==> src/rtl/imm_extend_pipe.sv <==
`default_nettype none
// +--------------------------------------------------------------------------+
// | imm_extend_pipe: immediate extender feeding a 2-entry ready/valid FIFO.   |
// | Option macro: IMMEXT_LUI_EN (Mode 10 = load-upper). Rev 1.0               |
// +--------------------------------------------------------------------------+
module imm_extend_pipe #(
   parameter int IN_W  = 16,
   parameter int OUT_W = 32
) (
   input  logic             clk,
   input  logic             rst,
   input  logic [IN_W-1:0]  In,
   input  logic [1:0]       Mode,
   input  logic             in_valid,
   output logic             in_ready,
   output logic [OUT_W-1:0] Out,
   output logic             out_valid,
   input  logic             out_ready,
   output logic [1:0]       Count
);

   localparam int c_PAD_W = OUT_W - IN_W;

   generate
      if (OUT_W < IN_W + 2) begin : g_bad_width
         $error("imm_extend_pipe: OUT_W must be at least IN_W+2");
      end
   endgenerate

   logic [OUT_W-1:0] w_zext;
   logic [OUT_W-1:0] w_sext;
   logic [OUT_W-1:0] w_ext;
   logic             w_push;
   logic             w_pop;

   logic [OUT_W-1:0] r_mem [2];
   logic             r_head;
   logic             r_tail;
   logic [1:0]       r_count;

   assign w_zext = {{c_PAD_W{1'b0}}, In};
   assign w_sext = {{c_PAD_W{In[IN_W-1]}}, In};

   always_comb begin
      w_ext = w_zext;
      case (Mode)
         2'b00: w_ext = w_zext;
         2'b01: w_ext = w_sext;
`ifdef IMMEXT_LUI_EN
         2'b10: w_ext = {In, {c_PAD_W{1'b0}}};
`else
         2'b10: w_ext = w_zext;
`endif
         2'b11: w_ext = {w_sext[OUT_W-3:0], 2'b00};
         default: w_ext = w_zext;
      endcase
   end

   // Handshake flags come from registered occupancy only, never from inputs.
   assign in_ready  = (r_count != 2'd2);
   assign out_valid = (r_count != 2'd0);
   assign Count     = r_count;
   assign Out       = out_valid ? r_mem[r_head] : '0;

   assign w_push = in_valid & in_ready;
   assign w_pop  = out_valid & out_ready;

   always_ff @(posedge clk or posedge rst) begin
      if (rst) begin
         r_mem[0] <= '0;
         r_mem[1] <= '0;
         r_head   <= 1'b0;
         r_tail   <= 1'b0;
         r_count  <= 2'd0;
      end else begin
         if (w_push) begin
            r_mem[r_tail] <= w_ext;
            r_tail        <= ~r_tail;
         end
         if (w_pop) begin
            r_head <= ~r_head;
         end
         case ({w_push, w_pop})
            2'b10:   r_count <= r_count + 2'd1;
            2'b01:   r_count <= r_count - 2'd1;
            default: r_count <= r_count;
         endcase
      end
   end

endmodule
`default_nettype wire

==> config.mk <==
export PLATFORM = ihp-sg13g2
export DESIGN_NAME = imm_extend_pipe
export DESIGN_NICKNAME = d
export VERILOG_FILES = /design/src/rtl/imm_extend_pipe.sv
export SDC_FILE = /design/constraint.sdc
export NUM_CORES = 1
export LEC_CHECK = 0
export ABC_AREA = 1
export BUFFER_PORTS_ARGS = -buffer_cell sg13g2_buf_4
export CAP_MARGIN = 10
export CORE_UTILIZATION = 35
export CTS_CLUSTER_DIAMETER = 30
export DETAILED_ROUTE_END_ITERATION = 8
export PLACE_DENSITY = 0.64
export SLEW_MARGIN = 20
export SYNTH_ARGS = -nofsm -noshare
export SYNTH_HDL_FRONTEND = slang
export SYNTH_SLANG_ARGS = --single-unit
==> constraint.sdc <==
create_clock -name clk -period 2.9 [get_ports clk]
set_input_delay 0.435 -clock clk [delete_from_list [all_inputs] [get_ports clk]]
set_output_delay 0.435 -clock clk [all_outputs]
set_load 0.005 [all_outputs]
==> summary.md, run 1 <==
| Metric | Value |
|---|---|
| Register area share after synthesis | `0.466` |
| Vias per inst | `between 5 and 6` |
| Postcts setup bufs | `0` |
| Root Buffer Master | `buf_4` |
| Fin Setup TNS | `0 ns` |
| Die footprint | `roughly 21,000 um^2` |
| Metal4 Wirelength | `124 um` |
| Pin count of the biggest net entering global routing | `9` |
| Pins Over Slew Limit | `0` |
| Critical path's largest stage delay | `0.27 ns` |
| Total number of yosys warnings | `1` |
| Initial core utilization | `0.365` |
| Antenna Violating Nets Remaining | `0` |
| Wire length of the first global-routing pass | `roughly 13,000 um` |
| Hold Slack | `between 0.2 and 0.3 ns` |
| H-tree levels | `3` |
| Final Hold Fails | `0` |
| Critical-path top delay cell | `a21oi_1` |
| 1st-pass router iterations | `4` |
| Worst-path clk slew | `about 0.04 ns` |
| Leading cell types in the layout, fill and taps excluded | `nand2_1, buf_4, dfrbpq_1` |
| Die Wd | `roughly 140 um` |
| Net count after synthesis | `330` |
| Drt total wl | `roughly 8300 um` |
| Crit start category | `flop` |
| Fin nets | `between 300 and 400` |
| Max Root-Sink Buffers | `2` |
| Post-CTS sizing | `0` |
| IO Port Bufs | `57` |
| Post-synthesis cell type count | `18` |
| Post-route insts no fill | `between 300 and 400` |
| Status | `finished clean` |
| CP required | `about 2.5 ns` |
| Crit path arrival time | `roughly 1.4 ns` |
| Total number of vias | `slightly above 2,000` |
| Metal3 WL | `3710 um` |
| WL/cell | `22.3 um` |
| DP Area | `approximately 5000 um^2` |
| Worst-margin pin slew | `between 0.3 and 0.4 ns` |
| Grt total ovfl | `0` |
| N_diodes | `0` |
| Cell family with most CP delay | `buffers and inverters` |
| Final worst path period need | `between 1.5 and 2 ns` |
| Area of the core | `approximately 12,000 um^2` |
| Setup CP Type | `flop to primary output` |
| Iter 0 DRT Violations | `80` |
| Row Count | `28` |
| Clk Latency, worst-skew pair | `roughly 0.23 ns` |
| DP Cell Count | `around 360` |
| Max-fanout violation count | `0` |
| Final setup viols | `0` |
| DP HPWL | `between 6000 and 7000 um` |
| Vias in the first global route | `2,095` |
| Final RePlAce weighted congestion | `0.496` |
| Die Y | `approximately 140 um` |
| Critical Path Fanout Max | `8` |
| Peak supply drop | `around 10,000 uV` |
| Mapped Area | `approximately 4200 um^2` |
| Initial antenna violation count | `0` |
| CTS Sinks | `40` |
| Cells after synthesis | `between 300 and 400` |
| Tot GR Track Use | `0.0563` |
| Crit end category | `primary output` |
| Cells along the critical path | `nor2_1, inv_2, o21ai_1, a21oi_1, buf_1, buf_4` |
| Most common cell after layout, fill and taps aside | `nand2_1` |
| CTS tree | `built` |
| Hold-fix buffers, CTS | `0` |
| Fin area | `between 5000 and 6000 um^2` |
| #FFs+latches synth | `40` |
| CTS Buf Count | `9` |
| Layout area overhead | `19.4%` |
| N_taps | `0` |
| Metal2 WL | `around 4400 um` |
| Slew HR | `0.874` |
| Period utilization | `0.625` |
| Max-cap viol count | `0` |
| I/O pin cnt | `58` |
| Leak Pwr | `~430 nW` |
| Power density over cell area | `between 400 and 500 nW/um^2` |
| Worst Hold Class | `flop to flop` |
| Unrepaired setup endpoints after global routing | `false` |
| Layout Skew | `around 0.0039 ns` |
| Bufs and invs on worst path | `3` |
| Max Fclk | `around 550 MHz` |
| Fraction of layout cells with a size suffix above 1 | `0.248` |
| DRC Markers | `0` |
| Avg Inst Size Synth | `~14 um^2` |
-- cell usage after synthesis --
cell | instances | area share
a21oi_1 | 20 | 0.043
and2_1 | 2 | 0.0043
buf_1 | 17 | 0.029
buf_2 | 5 | 0.011
buf_4 | 2 | 0.0069
buf_8 | 6 | 0.034
dfrbpq_1 | 40 | 0.47
inv_1 | 23 | 0.030
inv_2 | 2 | 0.0035
inv_4 | 2 | 0.0052
nand2_1 | 122 | 0.21
nand2_2 | 19 | 0.049
nand3_1 | 19 | 0.041
nor2_1 | 5 | 0.0086
nor2_2 | 1 | 0.0026
nor3_2 | 2 | 0.0078
o21ai_1 | 19 | 0.041
xor2_1 | 2 | 0.0069
-- kinds of logic (layout without fill, tap and decap cells) --
group	after synthesis	count (layout)	synth area share
AO/OA/AOI/OAI	39	39	0.0841
buffers and inverters	57	120	0.119
AND/OR/NAND/NOR	170	170	0.324
flip-flops	40	40	0.466
XOR/XNOR	2	2	0.00690
-- stage by stage --
step                      setup WS [ns]  utilization  power, mW
final                              1.09        0.435       2.43
after global placement             1.38        0.424       2.22
after floorplan                    1.54            -       1.73
after global routing              0.898        0.435       2.62
after CTS                          1.05        0.435       2.47
after detailed placement           1.31        0.424       2.24
-- final timing paths --
path / cells after the start / to / from / slack, ns
setup / recovery: 6 / Out[22] / Count[1]$_DFFE_PP0P_ / 1.09
setup reg to reg: 6 / r_mem[62]$_DFFE_PP0P_ / Count[0]$_DFFE_PP0P_ / 1.88
hold / removal: 2 / r_mem[16]$_DFFE_PP0P_ / r_mem[16]$_DFFE_PP0P_ / 0.29
min in group asynchronous: 2 / r_mem[13]$_DFFE_PP0P_ / rst / 0.55
hold reg to reg: 2 / r_mem[16]$_DFFE_PP0P_ / r_mem[16]$_DFFE_PP0P_ / 0.29
max in group asynchronous: 4 / r_mem[7]$_DFFE_PP0P_ / rst / 1.81
-- state kept, by name, summed over array words and instances, names as in the netlist --
| name | flops |
|---|---|
| r_head | 1 |
| r_tail | 1 |
| Count | 2 |
| r_mem | 36 |
-- cell type report --
type,instances,area (um^2)
inverter,27,161
fill,734,6510
clock buffer,9,131
sequential,40,1960
multi-input combinational,211,1750
timing repair buffer,84,1020
-- report_power, final --
part	internal, mW	total (mW)	switching, mW
clock	0.114	0.233	0.119
sequential	1.10	1.20	0.103
combinational	0.529	1.00	0.473
-- worst register-to-register path: cells and delay by family (launching register included) --
family	cells	stage delay, ns
simple gates	4	0.40
buf+inv	2	0.25
flops	1	0.24
-- per-layer routing --
metal,share of wire,track usage,vias to the layer above
Metal5,0,0,-
Metal4,0.015,0,0
Metal3,0.45,0.0865,32
Metal2,0.54,0.146,895
Metal1,-,-,1099
Note: power is estimated with default switching activity, not from simulation.
==> inputs of run 2 (changes only) <==
Settings changed: ABC_AREA 1 to 0, PLACE_DENSITY 0.64 to 0.67.
Clock period 2.9 ns to 1.6 ns, I/O delays scaled along.
==> run 2 against run 1 <==
Net effect: clock-buffer cell count did not move; final cell count fell by 30%; wire length fell by 17%; cell area fell by 5.8%.
==> summary.md, run 2 <==
| Metric | Value |
|---|---|
| Most common cell after layout, fill and taps aside | `buf_4` |
| CTS Buf Count | `9 (unchanged)` |
| Final Hold Fails | `0 (unchanged)` |
| Drt total wl | `6840 um (-17%)` |
| WL/cell | `26.3 um (+18%)` |
| 1st-pass router iterations | `3 (-1)` |
| Postcts setup bufs | `0 (unchanged)` |
| Period utilization | `0.892` |
| DP Cell Count | `251 (-31%)` |
| N_diodes | `0 (unchanged)` |
| Area leader, netlist | `dfrbpq_1` |
| Iter 0 DRT Violations | `123 (+54%)` |
| Total number of vias | `1,453 (-28%)` |
| Net count after synthesis | `218 (-34%)` |
| Critical Path Fanout Max | `8 (unchanged)` |
| Max-cap viol count | `0 (unchanged)` |
| Prevailing post-synth register cell | `dfrbpq_1` |
| Metal3 WL | `3230 um (-13%)` |
| Final RePlAce weighted congestion | `0.472 (-5.0%)` |
| Layout Skew | `0.00615 ns (+0.00222 ns)` |
| Vias in the first global route | `1,582 (-24%)` |
| Max reg flops | `36 (unchanged)` |
| Vias per inst | `5.59 (+2.3%)` |
| Crit end category | `primary output` |
| Initial core utilization | `0.361 (-0.00333)` |
| Tot GR Track Use | `0.0507 (-0.00559)` |
| Layout area overhead | `22.5%` |
| Power Total | `4.08 mW (+68%)` |
| Pins Over Slew Limit | `0 (unchanged)` |
| Die Y | `140 um (-3.2%)` |
| Avg Inst Size Synth | `19.7 um^2 (+44%)` |
| Row Count | `27 (-3.6%)` |
| Final worst path period need | `1.43 ns` |
| Area of the core | `10,700 um^2 (-7.4%)` |
| Antenna Violating Nets Remaining | `0 (unchanged)` |
| Crit start category | `flop` |
| Grt total ovfl | `0 (unchanged)` |
| Largest Register | `r_mem` |
| Status | `finished clean` |
| I/O pin cnt | `58 (unchanged)` |
| Cells after synthesis | `196 (-36%)` |
| Initial antenna violation count | `0 (unchanged)` |
| Unrepaired setup endpoints after global routing | `false` |
| IO Port Bufs | `57 (unchanged)` |
| Max-fanout violation count | `0 (unchanged)` |
| Pin count of the biggest net entering global routing | `9 (unchanged)` |
| Final setup viols | `0 (unchanged)` |
| Mapped Area | `3860 um^2 (-8.2%)` |
| Crit path arrival time | `1.19 ns (-0.19 ns)` |
| Final Core Density | `0.443 (+0.00741)` |
| Fin Setup TNS | `0 ns (unchanged)` |
| Cell with the most instances after synthesis | `mux2_1` |
| Setup CP Type | `flop to primary output` |
| Area contributors post-synth | `dfrbpq_1, mux2_1, a21oi_1` |
| Synth cell count leaders | `mux2_1, dfrbpq_1, a21oi_1` |
| CTS tree | `built` |
| Power density over cell area | `863 nW/um^2 (+78%)` |
| Register area share after synthesis | `0.508 (+0.0418)` |
| DRC Markers | `0 (unchanged)` |
| CP required | `1.36 ns (-1.11 ns)` |
| Worst-margin pin slew | `0.307 ns (-0.00900 ns)` |
| Wire length of the first global-routing pass | `10,700 um (-20%)` |
| H-tree levels | `3 (unchanged)` |
| Total number of yosys warnings | `1 (unchanged)` |
| Fraction of layout cells with a size suffix above 1 | `0.315 (+0.0674)` |
| DP HPWL | `5600 um (-16%)` |
| Fin nets | `284 (-28%)` |
| Max Root-Sink Buffers | `2 (unchanged)` |
| Leading cell types in the layout, fill and taps excluded | `buf_4, mux2_1, dfrbpq_1` |
| Post-synthesis cell type count | `22 (+4)` |
| Die Wd | `140 um (-3.2%)` |
| Post-route insts no fill | `260 (-30%)` |
| Share of the synthesized area in the top cell type | `0.508 (+0.0418)` |
| Root Buffer Master | `buf_4` |
| Worst Hold Class | `input port to flop` |
| Worst-path clk slew | `0.04 ns (about the same)` |
| Die footprint | `19,600 um^2 (-6.3%)` |
| Max Fclk | `around 700 MHz` |
| Peak supply drop | `8500 uV (-19%)` |
| Leak Pwr | `409 nW (-5.4%)` |
| Clk Latency, worst-skew pair | `0.23 ns (about the same)` |
| #FFs+latches synth | `40 (unchanged)` |
| Slew HR | `0.877 (+0.00359)` |
| Metal4 Wirelength | `7 um (-94%)` |
| N_taps | `0 (unchanged)` |
| Metal2 WL | `3600 um (-19%)` |
| CTS Sinks | `40 (unchanged)` |
[run 2: critical path, cell delays in order, from the launching register on]
cell and delay, ns:
dfrbpq_1 0.25, nor2_2 0.17, buf_1 0.20, buf_1 0.19, a21oi_1 0.07, buf_4 0.08
[run 2: final cells by class]
| class | instances | area [um^2] |
|---|---|---|
| Clock buffer | 9 | 131 |
| Timing Repair Buffer | 79 | 992 |
| Sequential cell | 40 | 1960 |
| Fill cell | 623 | 5950 |
| Multi-Input combinational cell | 128 | 1620 |
| Inverter | 4 | 23.6 |
[run 2: cells by family (layout without fill, tap and decap cells)]
logic type | after synthesis | in the layout | share of synthesized area
AO/OA/AOI/OAI | 26 | 26 | 0.0611
XOR/XNOR | 1 | 1 | 0.00376
buffers and inverters | 28 | 92 | 0.0733
flip-flops | 40 | 40 | 0.508
multiplexers | 51 | 51 | 0.244
AND/OR/NAND/NOR | 50 | 50 | 0.110
[run 2: final timing paths]
| path | from | to | slack [ns] | cells past startpoint |
|---|---|---|---|---|
| max | Count[0]$_DFFE_PP0P_ | Out[9] | 0.17 | 5 |
| min | out_ready | Count[1]$_DFFE_PP0P_ | 0.19 | 2 |
| max reg2reg | Count[1]$_DFFE_PP0P_ | r_mem[48]$_DFFE_PP0P_ | 0.40 | 4 |
| min reg2reg | r_tail$_DFFE_PP0P_ | r_tail$_DFFE_PP0P_ | 0.32 | 2 |
| max in group asynchronous | rst | r_mem[15]$_DFFE_PP0P_ | 0.83 | 4 |
| min in group asynchronous | rst | r_mem[36]$_DFFE_PP0P_ | 0.31 | 2 |
[run 2: layer usage]
metal	track usage	vias to the layer above	part of all wire
Metal1	-	811	-
Metal5	0	-	0
Metal2	0.127	640	0.53
Metal3	0.0813	2	0.47
Metal4	0	0	0.0010
[run 2: repair_timing]
item	CTS	global route
resized for setup	0	1
setup endpoints to repair	0	8
hold buffers	0	0
[run 2: where the power goes]
| part | internal [mW] | switching, mW |
|---|---|---|
| Sequential | 2.01 | 0.183 |
| Clock | 0.206 | 0.213 |
| Combinational | 0.942 | 0.534 |
| Total | 3.15 | 0.929 |
[run 2: through the flow]
stage               hold slack [ns]  instance area [um^2]  setup WS (ns)
floorplan                     0.288                  3860          0.435
global placement              0.305                  4590          0.361
detailed placement            0.309                  4590          0.320
CTS                           0.181                  4720         0.0674
global route                  0.180                  4730         0.0446
finish                        0.189                  4730          0.173
==> inputs of run 3 (changes only) <==
Settings changed: GPL_TIMING_DRIVEN set to 0.
==> run 3 against run 2 <==
Net effect: critical path depth increased by 1; sequential share of layout area down 2.1 points; flip-flop and latch count unchanged; wire length is 18% higher; critical path type unchanged; register-to-register slack worse by 0.28 ns.
==> summary.md, run 3 (synthesized netlist as in run 2, its figures left out) <==
| Metric | Value |
|---|---|
| Status | `finished clean` |
| Max Fclk | `668 MHz (-4.7%)` |
| Fillers | `645 (+3.5%)` |
| Postcts setup bufs | `0 (unchanged)` |
| Wire length of the first global-routing pass | `12,200 um (+14%)` |
| Crit path arrival time | `1.26 ns (+0.07 ns)` |
| Max reg flops | `36 (unchanged)` |
| CP required | `1.36 ns (about the same)` |
| Drt total wl | `8040 um (+18%)` |
| CTS tree | `built` |
| Tot GR Track Use | `0.0570 (+0.00628)` |
| Power density over cell area | `858 nW/um^2 (-0.60%)` |
| Die Wd | `140 um (unchanged)` |
| Critical-path top delay cell | `dfrbpq_1` |
| Critical path's largest stage delay | `0.27 ns (+0.02 ns)` |
| Setup CP Type | `flop to primary output` |
| Layout Skew | `0.00509 ns (-0.00106 ns)` |
| Fin Setup TNS | `0 ns (unchanged)` |
| IO Port Bufs | `57 (unchanged)` |
| Cell family with most CP delay | `buffers and inverters` |
| Layout area overhead | `29.1%` |
| Total number of vias | `1,603 (+10%)` |
| DP Area | `4830 um^2 (+5.2%)` |
| Fin area | `4980 um^2 (+5.4%)` |
| Worst Hold Class | `input port to flop` |
| Area of the core | `10,700 um^2 (unchanged)` |
| Die Y | `140 um (unchanged)` |
| Period utilization | `0.936 (+0.0442)` |
| DP HPWL | `6420 um (+15%)` |
| Antenna Violating Nets Remaining | `0 (unchanged)` |
| Fin nets | `306 (+7.7%)` |
| Worst-margin pin slew | `0.275 ns (-0.0328 ns)` |
| Max-cap viol count | `0 (unchanged)` |
| Worst-path clk slew | `0.04 ns (about the same)` |
| H-tree levels | `3 (unchanged)` |
| Vias in the first global route | `1,748 (+10%)` |
| DRC Markers | `0 (unchanged)` |
| Iter 0 DRT Violations | `111 (-9.8%)` |
| Vias per inst | `5.68 (+1.7%)` |
| Initial core utilization | `0.361 (unchanged)` |
| Fraction of layout cells with a size suffix above 1 | `0.326 (+0.0109)` |
| Unrepaired setup endpoints after global routing | `false` |
| Die footprint | `19,600 um^2 (unchanged)` |
| N_diodes | `0 (unchanged)` |
| Most common cell after layout, fill and taps aside | `buf_4` |
| CP most frequent cell | `buf_2` |
| Crit start category | `flop` |
| Final setup viols | `0 (unchanged)` |
| Initial antenna violation count | `0 (unchanged)` |
| Bufs and invs on worst path | `4 (+1)` |
| Crit end category | `primary output` |
| Hold Slack | `0.211 ns (+0.0221 ns)` |
| N_taps | `0 (unchanged)` |
| CTS Sinks | `40 (unchanged)` |
| Metal2 WL | `4280 um (+19%)` |
| Peak supply drop | `6860 uV (-19%)` |
| Final Hold Fails | `0 (unchanged)` |
| Power Total | `4.28 mW (+4.8%)` |
| Critical Path Fanout Max | `8 (unchanged)` |
| Final worst path period need | `1.50 ns (+0.0707 ns)` |
| Max Root-Sink Buffers | `2 (unchanged)` |
| DP Cell Count | `273 (+8.8%)` |
| Metal4 Wirelength | `114 um (+1500%)` |
| Leak Pwr | `390 nW (-4.6%)` |
| 1st-pass router iterations | `4 (+1)` |
| I/O pin cnt | `58 (unchanged)` |
| Root Buffer Master | `buf_4` |
| Metal3 WL | `3650 um (+13%)` |
| Reg2reg setup slack | `0.12 ns (-0.28 ns)` |
| Leading cell types in the layout, fill and taps excluded | `buf_4, mux2_1, dfrbpq_1` |
| Pins Over Slew Limit | `0 (unchanged)` |
| CTS Buf Count | `9 (unchanged)` |
| Cells along the critical path | `nor2_2, buf_2, buf_1, buf_2, a21oi_1, buf_4` |
| WL/cell | `28.5 um (+8.4%)` |
| Slew HR | `0.891 (+0.0131)` |
| Pin count of the biggest net entering global routing | `9 (unchanged)` |
| Max-fanout violation count | `0 (unchanged)` |
| Row Count | `27 (unchanged)` |
| Final RePlAce weighted congestion | `0.469 (-0.47%)` |
| Largest Register | `r_mem` |
| Clk Latency, worst-skew pair | `0.22 ns (about the same)` |
| Post-route insts no fill | `282 (+8.5%)` |
| Grt total ovfl | `0 (unchanged)` |
## run 3: per-layer routing
layer   up-vias  part of all wire  global-route usage
Metal5        -                 0                   0
Metal4        0             0.014                   0
Metal3       23              0.45              0.0905
Metal2      720              0.53               0.144
Metal1      860                 -                   -
## run 3: area by class of cell
cell class,instances,area (um^2),area share
clock buffer,9,131,0.0262
timing repair buffer,77,994,0.199
sequential,40,1960,0.393
inverter,4,23.6,0.00473
multi-input combinational,128,1620,0.324
buffer,24,259,0.0521
## run 3: final timing paths
check                                     start               endpoint  cells after the start
min in group asynchronous                   rst   r_mem[6]$_DFFE_PP0P_                      3
max                        Count[0]$_DFFE_PP0P_                 Out[9]                      6
min reg2reg                  r_tail$_DFFE_PP0P_     r_tail$_DFFE_PP0P_                      2
max reg2reg                Count[1]$_DFFE_PP0P_   r_mem[4]$_DFFE_PP0P_                      8
max in group asynchronous                   rst  r_mem[44]$_DFFE_PP0P_                      5
min                                   out_ready   Count[1]$_DFFE_PP0P_                      2
## run 3: what timing repair did
item	CTS	global route
hold buffers	0	0
resized for setup	3	7
setup endpoints to repair	18	37
## run 3: where the power goes
part           total, mW  internal, mW  switching (mW)
sequential          2.17          2.01           0.165
clock              0.415         0.206           0.209
combinational       1.69          1.07           0.622
## run 3: per-stage QoR
step / utilization / setup slack, ns
after CTS: 0.465 / 0.00590
after floorplan: - / 0.435
after detailed placement: 0.452 / -0.00384
after global routing: 0.467 / 0.00317
after global placement: 0.439 / 0.0924
final: 0.467 / 0.103
